`src/rtl/pcie_vc_arbiter_pkg.sv`:
```
// Shared transfer-layer definitions: one-hot arbiter/demux state encodings
// and the virtual-channel count.
package pcie_vc_arbiter_pkg;

  localparam int NUM_VC  = 4;
  localparam int GRANT_W = $clog2(NUM_VC);

  typedef enum logic [3:0] {
    ST_RESET  = 4'b0001,
    ST_INIT   = 4'b0010,
    ST_IDLE   = 4'b0100,
    ST_ACTIVE = 4'b1000
  } state_e;

endpackage

```
`src/rtl/rr_next_sel.sv`:
```
// Round-robin search: the first non-empty channel after the current grant,
// scanning grant+1 .. grant+3 modulo the channel count.
module rr_next_sel
  import pcie_vc_arbiter_pkg::*;
(
  input  logic [GRANT_W-1:0] grant,
  input  logic [NUM_VC-1:0]  fifo_empty,
  output logic [GRANT_W-1:0] next,
  output logic               found
);

  logic [GRANT_W-1:0] idx;

  // NOTE: every output gets a default before the search so no path leaves it
  // unassigned; otherwise synthesis infers a latch.
  always_comb begin
    next  = grant;
    found = 1'b0;
    idx   = grant;
    // Scan farthest-first so the nearest candidate is the last one written.
    for (int k = NUM_VC - 1; k >= 1; k--) begin
      idx = grant + GRANT_W'(k);
      if (!fifo_empty[idx]) begin
        next  = idx;
        found = 1'b1;
      end
    end
  end

endmodule

```
`src/rtl/pcie_vc_arbiter.sv`:
```
// Weighted round-robin scheduler for the four VC FIFOs: issues one-hot pop
// strobes and feeds the demux a delayed valid vector and the one-hot state.
module pcie_vc_arbiter
  import pcie_vc_arbiter_pkg::*;
#(
  parameter int BURST   = 4,
  parameter int BURST_W = 3
) (
  input  logic               clk,
  input  logic               reset,
  input  logic               init,
  input  logic [NUM_VC-1:0]  fifo_empty,
  input  logic               out_almost_full,
  output logic [NUM_VC-1:0]  pop,
  output logic [NUM_VC-1:0]  valid,
  output logic [3:0]         state,
  output logic [GRANT_W-1:0] grant,
  output logic               idle
);

  state_e               state_q;
  logic [GRANT_W-1:0]   grant_q;
  logic [BURST_W-1:0]   burst_q;
  logic [NUM_VC-1:0]    valid_q;
  logic [GRANT_W-1:0]   next_grant;
  logic                 next_found;
  logic                 pop_any;
  logic                 all_empty;
  logic                 burst_last;

  rr_next_sel u_next_sel (
    .grant      (grant_q),
    .fifo_empty (fifo_empty),
    .next       (next_grant),
    .found      (next_found)
  );

  assign all_empty  = &fifo_empty;
  assign burst_last = (burst_q == BURST_W'(BURST - 1));

  // init suppresses the pop in the very cycle ACTIVE is abandoned.
  always_comb begin
    pop = '0;
    if (state_q == ST_ACTIVE && !init && !fifo_empty[grant_q] && !out_almost_full)
      pop[grant_q] = 1'b1;
  end

  assign pop_any = |pop;

  // NOTE: state registers use non-blocking assignments so every flop samples
  // pre-edge values regardless of statement order.
  always_ff @(posedge clk) begin
    if (reset) begin
      state_q <= ST_RESET;
      grant_q <= '0;
      burst_q <= '0;
      valid_q <= '0;
    end else begin
      valid_q <= pop;
      case (state_q)
        ST_RESET: state_q <= ST_INIT;
        ST_INIT: begin
          if (!init) state_q <= ST_IDLE;
        end
        ST_IDLE: begin
          if (init) begin
            state_q <= ST_INIT;
            grant_q <= '0;
            burst_q <= '0;
          end else if (!all_empty) begin
            state_q <= ST_ACTIVE;
          end
        end
        ST_ACTIVE: begin
          if (init) begin
            state_q <= ST_INIT;
            grant_q <= '0;
            burst_q <= '0;
          end else begin
            if (all_empty) state_q <= ST_IDLE;
            if (pop_any) begin
              if (burst_last) begin
                burst_q <= '0;
                if (next_found) grant_q <= next_grant;
              end else begin
                burst_q <= burst_q + 1'b1;
              end
            end else if (fifo_empty[grant_q]) begin
              // Granted FIFO ran dry: one bubble, then move on.
              burst_q <= '0;
              if (next_found) grant_q <= next_grant;
            end
          end
        end
        default: state_q <= ST_RESET;
      endcase
    end
  end

  assign state = state_q;
  assign grant = grant_q;
  assign valid = valid_q;
  assign idle  = (state_q == ST_IDLE) && all_empty;

endmodule

```
`config.mk`:
```
export PLATFORM = asap7
export DESIGN_NAME = pcie_vc_arbiter
export DESIGN_NICKNAME = d
export VERILOG_FILES = /design/src/rtl/pcie_vc_arbiter_pkg.sv /design/src/rtl/rr_next_sel.sv /design/src/rtl/pcie_vc_arbiter.sv
export SDC_FILE = /design/constraint.sdc
export NUM_CORES = 1
export LEC_CHECK = 0
export ABC_AREA = 1
export BUFFER_PORTS_ARGS = -buffer_cell BUFx2_ASAP7_75t_R
export CORE_MARGIN = 1
export CORE_UTILIZATION = 43
export CORNER = WC
export CTS_BUF_LIST = BUFx2_ASAP7_75t_R
export CTS_CLUSTER_DIAMETER = 15
export DETAILED_ROUTE_END_ITERATION = 12
export PLACE_DENSITY_LB_ADDON = 0.08
export SYNTH_ARGS = -nofsm -noshare
export SYNTH_HDL_FRONTEND = slang
export SYNTH_HIERARCHICAL = 1
export SYNTH_MINIMUM_KEEP_SIZE = 0
export SYNTH_SLANG_ARGS = --single-unit
```
`constraint.sdc`:
```
# times in ps, capacitances in fF
create_clock -name clk -period 435 [get_ports clk]
set_input_delay 21.75 -clock clk [delete_from_list [all_inputs] [get_ports clk]]
set_output_delay 21.75 -clock clk [all_outputs]
set_load 5 [all_outputs]
```
==> report_table.html, run 1 <==
<table>
<tr><th>Metric</th><th>Value</th></tr>
<tr><th colspan="2">Worst hold path</th></tr>
<tr><td>Path type of the worst min-delay path</td><td>input port to flop</td></tr>
<tr><td>Cell depth of the worst min-delay path</td><td>3</td></tr>
<tr><td>Hold Path Origin</td><td>reset</td></tr>
<tr><th colspan="2">Route</th></tr>
<tr><td>Number of remaining DRC errors</td><td>0</td></tr>
<tr><td>Drt wl/cell</td><td>1.31 um</td></tr>
<tr><td>Pre-Repair DR Iteration Count</td><td>2</td></tr>
<tr><td>Per-cell via count in the routed design</td><td>~5.4</td></tr>
<tr><td>Antenna viol nets, final</td><td>0</td></tr>
<tr><td>Wirelength, routed</td><td>305 um</td></tr>
<tr><td>Total vias in the final route</td><td>1258</td></tr>
<tr><td>DRC marker count from the first detailed-route iteration</td><td>7</td></tr>
<tr><th colspan="2">STA</th></tr>
<tr><td>Setup TNS</td><td>-10.6 ps</td></tr>
<tr><td>Relative slew slack</td><td>71.2%</td></tr>
<tr><td>Setup repair after global routing missed its margin</td><td>yes</td></tr>
<tr><td>Final worst path period share</td><td>101%</td></tr>
<tr><td>Setup violations, final</td><td>4</td></tr>
<tr><td>Clock period minus worst slack</td><td>440 ps</td></tr>
<tr><td>Maximum clock frequency</td><td>2.27 GHz</td></tr>
<tr><td>Maximum clock skew at final layout</td><td>4.49 ps</td></tr>
<tr><td>Final worst setup slack</td><td>-5.35 ps</td></tr>
<tr><td>Slew of the pin with the lowest slew margin</td><td>92.1 ps</td></tr>
<tr><td>Number of max-slew violations in the final report</td><td>0</td></tr>
<tr><td>Final hold violations</td><td>0</td></tr>
<tr><th colspan="2">Setup path</th></tr>
<tr><td>Critical path startpoint category</td><td>flop</td></tr>
<tr><td>Bufs and invs on worst path</td><td>3</td></tr>
<tr><td>Largest fanout on the critical path</td><td>5</td></tr>
<tr><td>Origin of the critical flop-to-flop path</td><td>grant[0]$_SDFFE_PP0P_</td></tr>
<tr><td>Maximum cell stage delay along the critical path</td><td>103 ps</td></tr>
<tr><td>FF-to-FF setup slack</td><td>-5 ps</td></tr>
<tr><td>Required @ worst endpoint</td><td>481 ps</td></tr>
<tr><td>CP endpoint kind</td><td>flop</td></tr>
<tr><td>CP dominant cell by count</td><td>OAI21x1_ASAP7_75t_R</td></tr>
<tr><td>Worst-path cell chain</td><td>BUFx6f -&gt; INVx8 -&gt; XNOR2x1 -&gt; OAI21x1 -&gt; NAND2x2 -&gt; OAI21x1 -&gt; OR2x2 -&gt; NOR2x1 -&gt; INVx1 -&gt; OAI21x1 -&gt; OAI21x1 -&gt; AOI21x1</td></tr>
<tr><td>Stages on worst setup path</td><td>12</td></tr>
<tr><td>Beginning of the critical path</td><td>grant[0]$_SDFFE_PP0P_</td></tr>
<tr><td>Worst r2r dst</td><td>grant[1]$_SDFFE_PP0P_</td></tr>
<tr><td>Type of the worst setup path</td><td>flop to flop</td></tr>
<tr><td>WP data arrival</td><td>486 ps</td></tr>
<tr><td>Kind of cell adding the most delay to the critical path</td><td>compound AO/OA/AOI/OAI gates</td></tr>
<tr><td>Cell with the biggest individual delay on the critical path</td><td>DFFHQNx2_ASAP7_75t_R</td></tr>
<tr><td>Critical Path End</td><td>grant[1]$_SDFFE_PP0P_</td></tr>
<tr><td>Worst-case reg-to-reg path depth</td><td>12</td></tr>
<tr><th colspan="2">Yosys</th></tr>
<tr><td>Yosys warnings</td><td>33</td></tr>
<tr><td>Synthesized netlist cell count</td><td>about 150</td></tr>
<tr><td>Synth async-reset ratio</td><td>0%</td></tr>
<tr><td>Flop and latch count out of synthesis</td><td>13</td></tr>
<tr><td>Netlist Area Pre-Place</td><td>~17 um^2</td></tr>
<tr><td>Post-Synthesis Net Count</td><td>153</td></tr>
<tr><td>Number of unique standard cell types used by synthesis</td><td>32</td></tr>
<tr><td>Most used flip-flop cell after synthesis</td><td>DFFHQNx1_ASAP7_75t_R</td></tr>
<tr><td>Mean Syn Cell Area</td><td>0.116 um^2</td></tr>
<tr><td>Cell types with the largest area share after synthesis</td><td>DFFHQNx1_ASAP7_75t_R, AND2x2_ASAP7_75t_R, OAI21x1_ASAP7_75t_R</td></tr>
<tr><td>Cell type with the highest aggregate area in the netlist</td><td>DFFHQNx1_ASAP7_75t_R</td></tr>
<tr><td>Part of the Yosys area used for sequential elements</td><td>22.5%</td></tr>
<tr><td>Share of Yosys cell area claimed by the top area cell type</td><td>22.5%</td></tr>
<tr><th colspan="2">Finish</th></tr>
<tr><td>Final core utilization</td><td>about three fifths</td></tr>
<tr><td>Number of nets in the final layout</td><td>198</td></tr>
<tr><td>Leading cell type in the layout, fill and taps excluded</td><td>BUFx2_ASAP7_75t_R</td></tr>
<tr><td>Post-route design area</td><td>between 20 and 25 um^2</td></tr>
<tr><td>Antenna diode count</td><td>0</td></tr>
<tr><td>Commonest cells after routing, fill and taps aside</td><td>BUFx2_ASAP7_75t_R, INVx1_ASAP7_75t_R, AND2x2_ASAP7_75t_R</td></tr>
<tr><td>Relative area change from synthesis to final layout</td><td>28.4%</td></tr>
<tr><td>Share of layout cells above drive strength 1</td><td>49.7%</td></tr>
<tr><th colspan="2">Clocking</th></tr>
<tr><td>Clock-pin slew on the worst setup and hold paths</td><td>40 ps</td></tr>
<tr><td>TritonCTS Sinks</td><td>13</td></tr>
<tr><td>TritonCTS clock tree</td><td>built</td></tr>
<tr><td>Deepest level of the CTS H-tree</td><td>1</td></tr>
<tr><td>Number of clock buffers inserted by TritonCTS</td><td>3</td></tr>
<tr><td>Root buffer cell</td><td>BUFx2_ASAP7_75t_R</td></tr>
<tr><td>Worst-Skew Late Latency</td><td>62 ps</td></tr>
<tr><td>Maximum count of clock buffers along a single path</td><td>2</td></tr>
<tr><th colspan="2">Floorplanning</th></tr>
<tr><td>Starting utilization of the core area</td><td>a little under half</td></tr>
<tr><td>Horizontal die dimension</td><td>8.27 um</td></tr>
<tr><td>Number of rows created at floorplan</td><td>22</td></tr>
<tr><td>Die area</td><td>68.3 um^2</td></tr>
<tr><td>Core area</td><td>36.9 um^2</td></tr>
<tr><td>I/O pin count</td><td>23</td></tr>
<tr><td>DIE HEIGHT</td><td>8.27 um</td></tr>
<tr><th colspan="2">Power and ir drop</th></tr>
<tr><td>Comb pwr share</td><td>26.4%</td></tr>
<tr><td>Total leakage power</td><td>329 nW</td></tr>
<tr><td>Cell Pwr Density</td><td>approximately 3000 mW/mm^2</td></tr>
<tr><td>Sequential share of power</td><td>47.4%</td></tr>
<tr><td>Final Power</td><td>0.0638 mW</td></tr>
<tr><td>Cell internal power dissipation</td><td>between 0.04 and 0.05 mW</td></tr>
<tr><td>Clk network pwr share</td><td>26.2%</td></tr>
<tr><td>Net switching share of the total power</td><td>31.0%</td></tr>
<tr><td>Max rail drop VDD</td><td>about 1.2 mV</td></tr>
<tr><td>Net Sw Power</td><td>0.0198 mW</td></tr>
<tr><th colspan="2">GRT</th></tr>
<tr><td>Grt total ovfl</td><td>0</td></tr>
<tr><td>Tot GR Track Use</td><td>6.12%</td></tr>
<tr><td>Largest net degree at the start of global routing</td><td>10</td></tr>
<tr><td>Number of global-route vias before repair</td><td>1281</td></tr>
<tr><td>First-pass GRT wire length</td><td>528 um</td></tr>
<tr><th colspan="2">Place</th></tr>
<tr><td>Area after DPL</td><td>19.9 um^2</td></tr>
<tr><td>Total half-perimeter wirelength after legalization and detailed placement</td><td>255 um</td></tr>
<tr><td>Number of buffer cells added on primary ports</td><td>22</td></tr>
<tr><td>Weighted congestion at the end of routability-driven global placement</td><td>0.510</td></tr>
<tr><th colspan="2">Run</th></tr>
<tr><td>Max-Cap Viols</td><td>0</td></tr>
<tr><th colspan="2">Outcome</th></tr>
<tr><td>Status</td><td>complete, but fails checks</td></tr>
<tr><td>Failing checks</td><td>setup timing</td></tr>
</table>
## worst min-delay path, delay by kind of cell
kind,cells,cell delay (ps)
AO/OA/AOI/OAI,1,15
buffers and inverters,2,56
## layout make-up
class	count	area (um^2)
well taps	44	1.28
repair buffers	44	3.73
clock buffers	4	0.292
inverters	26	1.46
flip-flops and latches	13	3.81
multi-input cells	101	11.0
repair inverters	1	0.0875
fillers	222	15.2
## state kept, by name (all words and copies together), names as in the netlist
signal,count
burst_q,3
state,4
valid,4
grant,2
## logic make-up after synthesis
| kind of cell | count (synthesis) | synth area share (%) |
|---|---|---|
| AO/OA/AOI/OAI | 35 | 23.7 |
| XOR/XNOR | 3 | 3.11 |
| buffers and inverters | 31 | 13.3 |
| flip-flops | 13 | 22.5 |
| AND/OR/NAND/NOR | 63 | 37.4 |
## worst min path at each step
stage                               to
2_1_floorplan  burst_q[1]$_SDFFE_PP0P_
3_3_place_gp   burst_q[1]$_SDFFE_PP0P_
3_5_place_dp     grant[0]$_SDFFE_PP0P_
4_1_cts          grant[0]$_SDFFE_PP0P_
5_1_grt          grant[0]$_SDFFE_PP0P_
6_report         grant[0]$_SDFFE_PP0P_
## power groups by stage
stage | clock (mW) | combinational (mW) | sequential [mW]
floorplan | 0 | 0.0118 | 0.0312
global placement | 0 | 0.0160 | 0.0313
detailed placement | 0 | 0.0161 | 0.0313
CTS | 0.0170 | 0.0166 | 0.0302
global route | 0.0178 | 0.0177 | 0.0303
finish | 0.0167 | 0.0168 | 0.0302
## per-layer routing
layer	track usage, %	up-vias	wire, um
M6	0	0	0
M3	12.9	39	152
M1	-	540	-
M4	2.58	12	20
M7	0	-	0
M5	1.48	0	10
M2	12.6	667	120
## cell usage after synthesis (2+ instances only)
master	count
AND2x2_ASAP7_75t_R	18
INVx1_ASAP7_75t_R	18
NAND2x1_ASAP7_75t_R	15
DFFHQNx1_ASAP7_75t_R	13
OAI21x1_ASAP7_75t_R	13
NOR2x1_ASAP7_75t_R	12
AOI21x1_ASAP7_75t_R	10
OA21x2_ASAP7_75t_R	5
AND3x2_ASAP7_75t_R	4
AND3x1_ASAP7_75t_R	3
AO21x1_ASAP7_75t_R	3
INVx2_ASAP7_75t_R	3
NAND3x1_ASAP7_75t_R	3
BUFx12f_ASAP7_75t_R	2
INVx3_ASAP7_75t_R	2
NAND2x2_ASAP7_75t_R	2
NOR2x2_ASAP7_75t_R	2
OA211x2_ASAP7_75t_R	2
XOR2x1_ASAP7_75t_R	2
## metrics by stage
step / instances / setup slack, ps / hold WS [ps]
after global routing: 233 / -26.9 / 5.67
final: 233 / -5.35 / 2.89
after global placement: 217 / 0.646 / 54.2
after floorplan: 145 / -52.5 / 13.1
after detailed placement: 217 / -6.48 / 55.2
after CTS: 230 / -6.44 / 1.46
## what timing repair did
action                     CTS  global route
setup buffers                7             3
pin swaps                   11             6
setup endpoints to repair    6             7
hold buffers                 1             0
gates cloned                 1             0
gates resized for setup     17             3
hold endpoints to repair     4             0
(Power assumes the default switching activity.)
==> run 2: changes to the inputs <==
- SETUP_SLACK_MARGIN: default -> 50.0
==> run 2 against run 1 <==
The flow still finishes with violations (setup timing). Combinational power about the same. Worst setup slack got worse by 1.4 ps. Utilization increased by 0.079 points. Final cell count unchanged. Highest routed layer unchanged. Register-to-register slack about the same. Clock skew increased by 0.079 ps. Hold slack improved by 0.98 ps. Critical path depth unchanged. Global-route usage about the same. First-iteration DRC count decreased by 14%. Via count unchanged. Cell area increased by 0.13%.
==> report_table.html, run 2 (synthesis gave the netlist of run 1 again) <==
<table>
<tr><th>Metric</th><th>Value</th></tr>
<tr><th colspan="2">Outcome</th></tr>
<tr><td>Status</td><td>complete, but fails checks</td></tr>
<tr><td>Failing checks</td><td>setup timing</td></tr>
<tr><th colspan="2">GRT</th></tr>
<tr><td>Routing usage on M4</td><td>2.58% (unchanged)</td></tr>
<tr><td>Number of global-route vias before repair</td><td>1284 (+0.23%)</td></tr>
<tr><td>Tot GR Track Use</td><td>6.13% (+0.011 points)</td></tr>
<tr><td>Largest net degree at the start of global routing</td><td>10 (unchanged)</td></tr>
<tr><td>Peak-usage layer in the global routing report</td><td>M3</td></tr>
<tr><td>Global routing M3 resource utilization</td><td>12.9% (unchanged)</td></tr>
<tr><td>First-pass GRT wire length</td><td>530 um (+0.38%)</td></tr>
<tr><td>M2 usage</td><td>12.6% (+0.055 points)</td></tr>
<tr><td>Grt total ovfl</td><td>0 (unchanged)</td></tr>
<tr><th colspan="2">Finish</th></tr>
<tr><td>Number of nets in the final layout</td><td>198 (unchanged)</td></tr>
<tr><td>Final Non-Filler Cells</td><td>233 (unchanged)</td></tr>
<tr><td>Antenna diode count</td><td>0 (unchanged)</td></tr>
<tr><td>Commonest cells after routing, fill and taps aside</td><td>BUFx2_ASAP7_75t_R, INVx1_ASAP7_75t_R, AND2x2_ASAP7_75t_R</td></tr>
<tr><td>Fill cell count</td><td>217 (-2.3%)</td></tr>
<tr><td>Total area of multi-input combinational cells</td><td>11.0 um^2 (unchanged)</td></tr>
<tr><td>Leading cell type in the layout, fill and taps excluded</td><td>BUFx2_ASAP7_75t_R</td></tr>
<tr><td>Final core utilization</td><td>58.9% (+0.079 points)</td></tr>
<tr><td>Share of layout cells above drive strength 1</td><td>49.7% (unchanged)</td></tr>
<tr><td>Sequential cell area</td><td>3.81 um^2 (unchanged)</td></tr>
<tr><td>Relative area change from synthesis to final layout</td><td>28.6%</td></tr>
<tr><th colspan="2">Worst hold path</th></tr>
<tr><td>Capture endpoint of the worst hold path</td><td>grant[0]$_SDFFE_PP0P_</td></tr>
<tr><td>Path type of the worst min-delay path</td><td>input port to flop</td></tr>
<tr><td>Cell depth of the worst min-delay path</td><td>3 (unchanged)</td></tr>
<tr><td>Hold Path Origin</td><td>reset</td></tr>
<tr><th colspan="2">STA</th></tr>
<tr><td>Maximum clock frequency</td><td>2.26 GHz (-0.31%)</td></tr>
<tr><td>Number of max-slew violations in the final report</td><td>0 (unchanged)</td></tr>
<tr><td>Maximum clock skew at final layout</td><td>4.57 ps (+0.0789 ps)</td></tr>
<tr><td>Final worst setup slack</td><td>-6.71 ps (-1.37 ps)</td></tr>
<tr><td>Final worst path period share</td><td>102% (+0.31 points)</td></tr>
<tr><td>Final hold violations</td><td>0 (unchanged)</td></tr>
<tr><td>Setup TNS</td><td>-15.8 ps (-5.25 ps)</td></tr>
<tr><td>Slew of the pin with the lowest slew margin</td><td>92.4 ps (+0.290 ps)</td></tr>
<tr><td>Clock period minus worst slack</td><td>442 ps (+1.37 ps)</td></tr>
<tr><td>Setup repair after global routing missed its margin</td><td>yes</td></tr>
<tr><td>Setup violations, final</td><td>5 (+1)</td></tr>
<tr><td>Relative slew slack</td><td>71.1% (-0.091 points)</td></tr>
<tr><th colspan="2">Setup path</th></tr>
<tr><td>Worst-path cell chain</td><td>BUFx6f -&gt; INVx8 -&gt; XNOR2x1 -&gt; OAI21x1 -&gt; NAND2x2 -&gt; OAI21x1 -&gt; OR2x2 -&gt; NOR2x1 -&gt; INVx1 -&gt; OAI21x1 -&gt; OAI21x1 -&gt; AOI21x1</td></tr>
<tr><td>Bufs and invs on worst path</td><td>3 (unchanged)</td></tr>
<tr><td>CP dominant cell by count</td><td>OAI21x1_ASAP7_75t_R</td></tr>
<tr><td>Cell with the biggest individual delay on the critical path</td><td>DFFHQNx2_ASAP7_75t_R</td></tr>
<tr><td>Worst-case reg-to-reg path depth</td><td>12 (unchanged)</td></tr>
<tr><td>Type of the worst setup path</td><td>flop to flop</td></tr>
<tr><td>Origin of the critical flop-to-flop path</td><td>grant[0]$_SDFFE_PP0P_</td></tr>
<tr><td>Largest fanout on the critical path</td><td>5 (unchanged)</td></tr>
<tr><td>WP data arrival</td><td>488 ps (about the same)</td></tr>
<tr><td>CP endpoint kind</td><td>flop</td></tr>
<tr><td>Maximum cell stage delay along the critical path</td><td>103 ps (about the same)</td></tr>
<tr><td>Kind of cell adding the most delay to the critical path</td><td>compound AO/OA/AOI/OAI gates</td></tr>
<tr><td>Worst r2r dst</td><td>grant[1]$_SDFFE_PP0P_</td></tr>
<tr><td>FF-to-FF setup slack</td><td>-7 ps (about the same)</td></tr>
<tr><td>Required @ worst endpoint</td><td>481 ps (about the same)</td></tr>
<tr><td>Critical path startpoint category</td><td>flop</td></tr>
<tr><th colspan="2">Floorplanning</th></tr>
<tr><td>I/O pin count</td><td>23 (unchanged)</td></tr>
<tr><td>Horizontal die dimension</td><td>8.27 um (unchanged)</td></tr>
<tr><td>Core area</td><td>36.9 um^2 (unchanged)</td></tr>
<tr><td>Die area</td><td>68.3 um^2 (unchanged)</td></tr>
<tr><td>Number of rows created at floorplan</td><td>22 (unchanged)</td></tr>
<tr><td>Starting utilization of the core area</td><td>45.8% (unchanged)</td></tr>
<tr><td>DIE HEIGHT</td><td>8.27 um (unchanged)</td></tr>
<tr><th colspan="2">Power and ir drop</th></tr>
<tr><td>Comb pwr share</td><td>26.3% (about the same)</td></tr>
<tr><td>Max rail drop VDD</td><td>1.19 mV (-0.13%)</td></tr>
<tr><td>Net switching share of the total power</td><td>30.9% (-0.056 points)</td></tr>
<tr><td>Cell internal power dissipation</td><td>0.0436 mW (-0.19%)</td></tr>
<tr><td>Net Sw Power</td><td>0.0197 mW (-0.44%)</td></tr>
<tr><td>Final Power</td><td>0.0636 mW (-0.26%)</td></tr>
<tr><td>Clk network pwr share</td><td>26.2% (about the same)</td></tr>
<tr><td>Cell Pwr Density</td><td>2930 mW/mm^2 (-0.39%)</td></tr>
<tr><td>Sequential share of power</td><td>47.5% (about the same)</td></tr>
<tr><td>Total leakage power</td><td>332 nW (+0.92%)</td></tr>
<tr><th colspan="2">Route</th></tr>
<tr><td>Per-cell via count in the routed design</td><td>5.40 (unchanged)</td></tr>
<tr><td>Routed length on M4</td><td>19 um (-5.0%)</td></tr>
<tr><td>M3 wirelength from detailed routing</td><td>152 um (unchanged)</td></tr>
<tr><td>Wirelength, routed</td><td>305 um (unchanged)</td></tr>
<tr><td>Total vias in the final route</td><td>1258 (unchanged)</td></tr>
<tr><td>Drt wl/cell</td><td>1.31 um (unchanged)</td></tr>
<tr><td>Antenna viol nets, final</td><td>0 (unchanged)</td></tr>
<tr><td>DRC marker count from the first detailed-route iteration</td><td>6 (-1)</td></tr>
<tr><td>M2 layer wirelength in the final routing</td><td>123 um (+2.5%)</td></tr>
<tr><td>Number of remaining DRC errors</td><td>0 (unchanged)</td></tr>
<tr><td>Pre-Repair DR Iteration Count</td><td>2 (unchanged)</td></tr>
<tr><th colspan="2">Place</th></tr>
<tr><td>Number of buffer cells added on primary ports</td><td>22 (unchanged)</td></tr>
<tr><td>DP Cell Count</td><td>217 (unchanged)</td></tr>
<tr><td>Pre-CTS setup slack</td><td>-6.48 ps (unchanged)</td></tr>
<tr><td>Total half-perimeter wirelength after legalization and detailed placement</td><td>255 um (unchanged)</td></tr>
<tr><td>Weighted congestion at the end of routability-driven global placement</td><td>0.510 (unchanged)</td></tr>
<tr><th colspan="2">Clocking</th></tr>
<tr><td>Maximum count of clock buffers along a single path</td><td>2 (unchanged)</td></tr>
<tr><td>Worst-Skew Late Latency</td><td>62 ps (about the same)</td></tr>
<tr><td>Clock-pin slew on the worst setup and hold paths</td><td>39 ps (about the same)</td></tr>
<tr><td>Number of clock buffers inserted by TritonCTS</td><td>3 (unchanged)</td></tr>
<tr><td>Deepest level of the CTS H-tree</td><td>1 (unchanged)</td></tr>
<tr><td>Root buffer cell</td><td>BUFx2_ASAP7_75t_R</td></tr>
<tr><td>TritonCTS clock tree</td><td>built</td></tr>
<tr><td>TritonCTS Sinks</td><td>13 (unchanged)</td></tr>
<tr><th colspan="2">Run</th></tr>
<tr><td>Max-Cap Viols</td><td>0 (unchanged)</td></tr>
</table>
[run 2: changes by cell type in the layout (fill, tap and decap cells not counted)]
cell	before	now
BUFx6f_ASAP7_75t_R	6	7
BUFx4f_ASAP7_75t_R	1	0
[run 2: worst reg2reg max path: cells and delay by family (launching register included)]
family / cells / stage delay (ps)
AO/OA/AOI/OAI: 5 / 113
XOR/XNOR: 1 / 43
flip-flops: 1 / 103
buffers and inverters: 3 / 79
AND/OR/NAND/NOR: 3 / 87
[run 2: how the worst max path moves through the flow]
stage                          start               endpoint  slack [ps]  cells after the start
6_report       grant[0]$_SDFFE_PP0P_  grant[1]$_SDFFE_PP0P_          -7                     12
5_1_grt        grant[0]$_SDFFE_PP0P_  grant[1]$_SDFFE_PP0P_         -27                     12
4_1_cts        grant[0]$_SDFFE_PP0P_  grant[1]$_SDFFE_PP0P_          -6                     12
3_5_place_dp   grant[0]$_SDFFE_PP0P_  grant[1]$_SDFFE_PP0P_          -6                     13
3_3_place_gp   grant[0]$_SDFFE_PP0P_  grant[0]$_SDFFE_PP0P_         0.6                     11
2_1_floorplan  grant[1]$_SDFFE_PP0P_  grant[1]$_SDFFE_PP0P_         -53                     12
[run 2: cell type report]
class / count / area share (%)
multi-input cells: 101 / 50.8
flip-flops and latches: 13 / 17.5
repair buffers: 44 / 17.3
inverters: 26 / 6.72
well taps: 44 / 5.91
clock buffers: 4 / 1.34
repair inverters: 1 / 0.403
[run 2: per-stage QoR]
step / hold WS, ps / area (um^2)
3_5_place_dp: 55.2 / 19.9
6_report: 3.88 / 21.7
3_3_place_gp: 54.2 / 19.9
5_1_grt: 5.67 / 21.7
4_1_cts: 1.46 / 21.6
2_1_floorplan: 13.1 / 16.9
[run 2: routing by layer]
layer	up-vias	share of wire, %
M6	0	0
M1	540	-
M7	-	0
M3	37	50
M5	0	3.3
M4	12	6.2
M2	669	40
[run 2: power by group through the flow]
stage               registers, mW  clock network, mW  logic, mW
finish                     0.0302             0.0166     0.0167
global route               0.0303             0.0178     0.0176
CTS                        0.0302             0.0170     0.0167
detailed placement         0.0313                  0     0.0161
global placement           0.0313                  0     0.0160
floorplan                  0.0312                  0     0.0118
[run 2: timing repair]
action | CTS | global route
endpoints found under the hold margin | 4 | 0
pin swaps | 15 | 3
resized for setup | 22 | 0
cloned | 1 | 0
setup buffers | 8 | 2
setup endpoints to repair | 13 | 11
hold buffers | 1 | 0
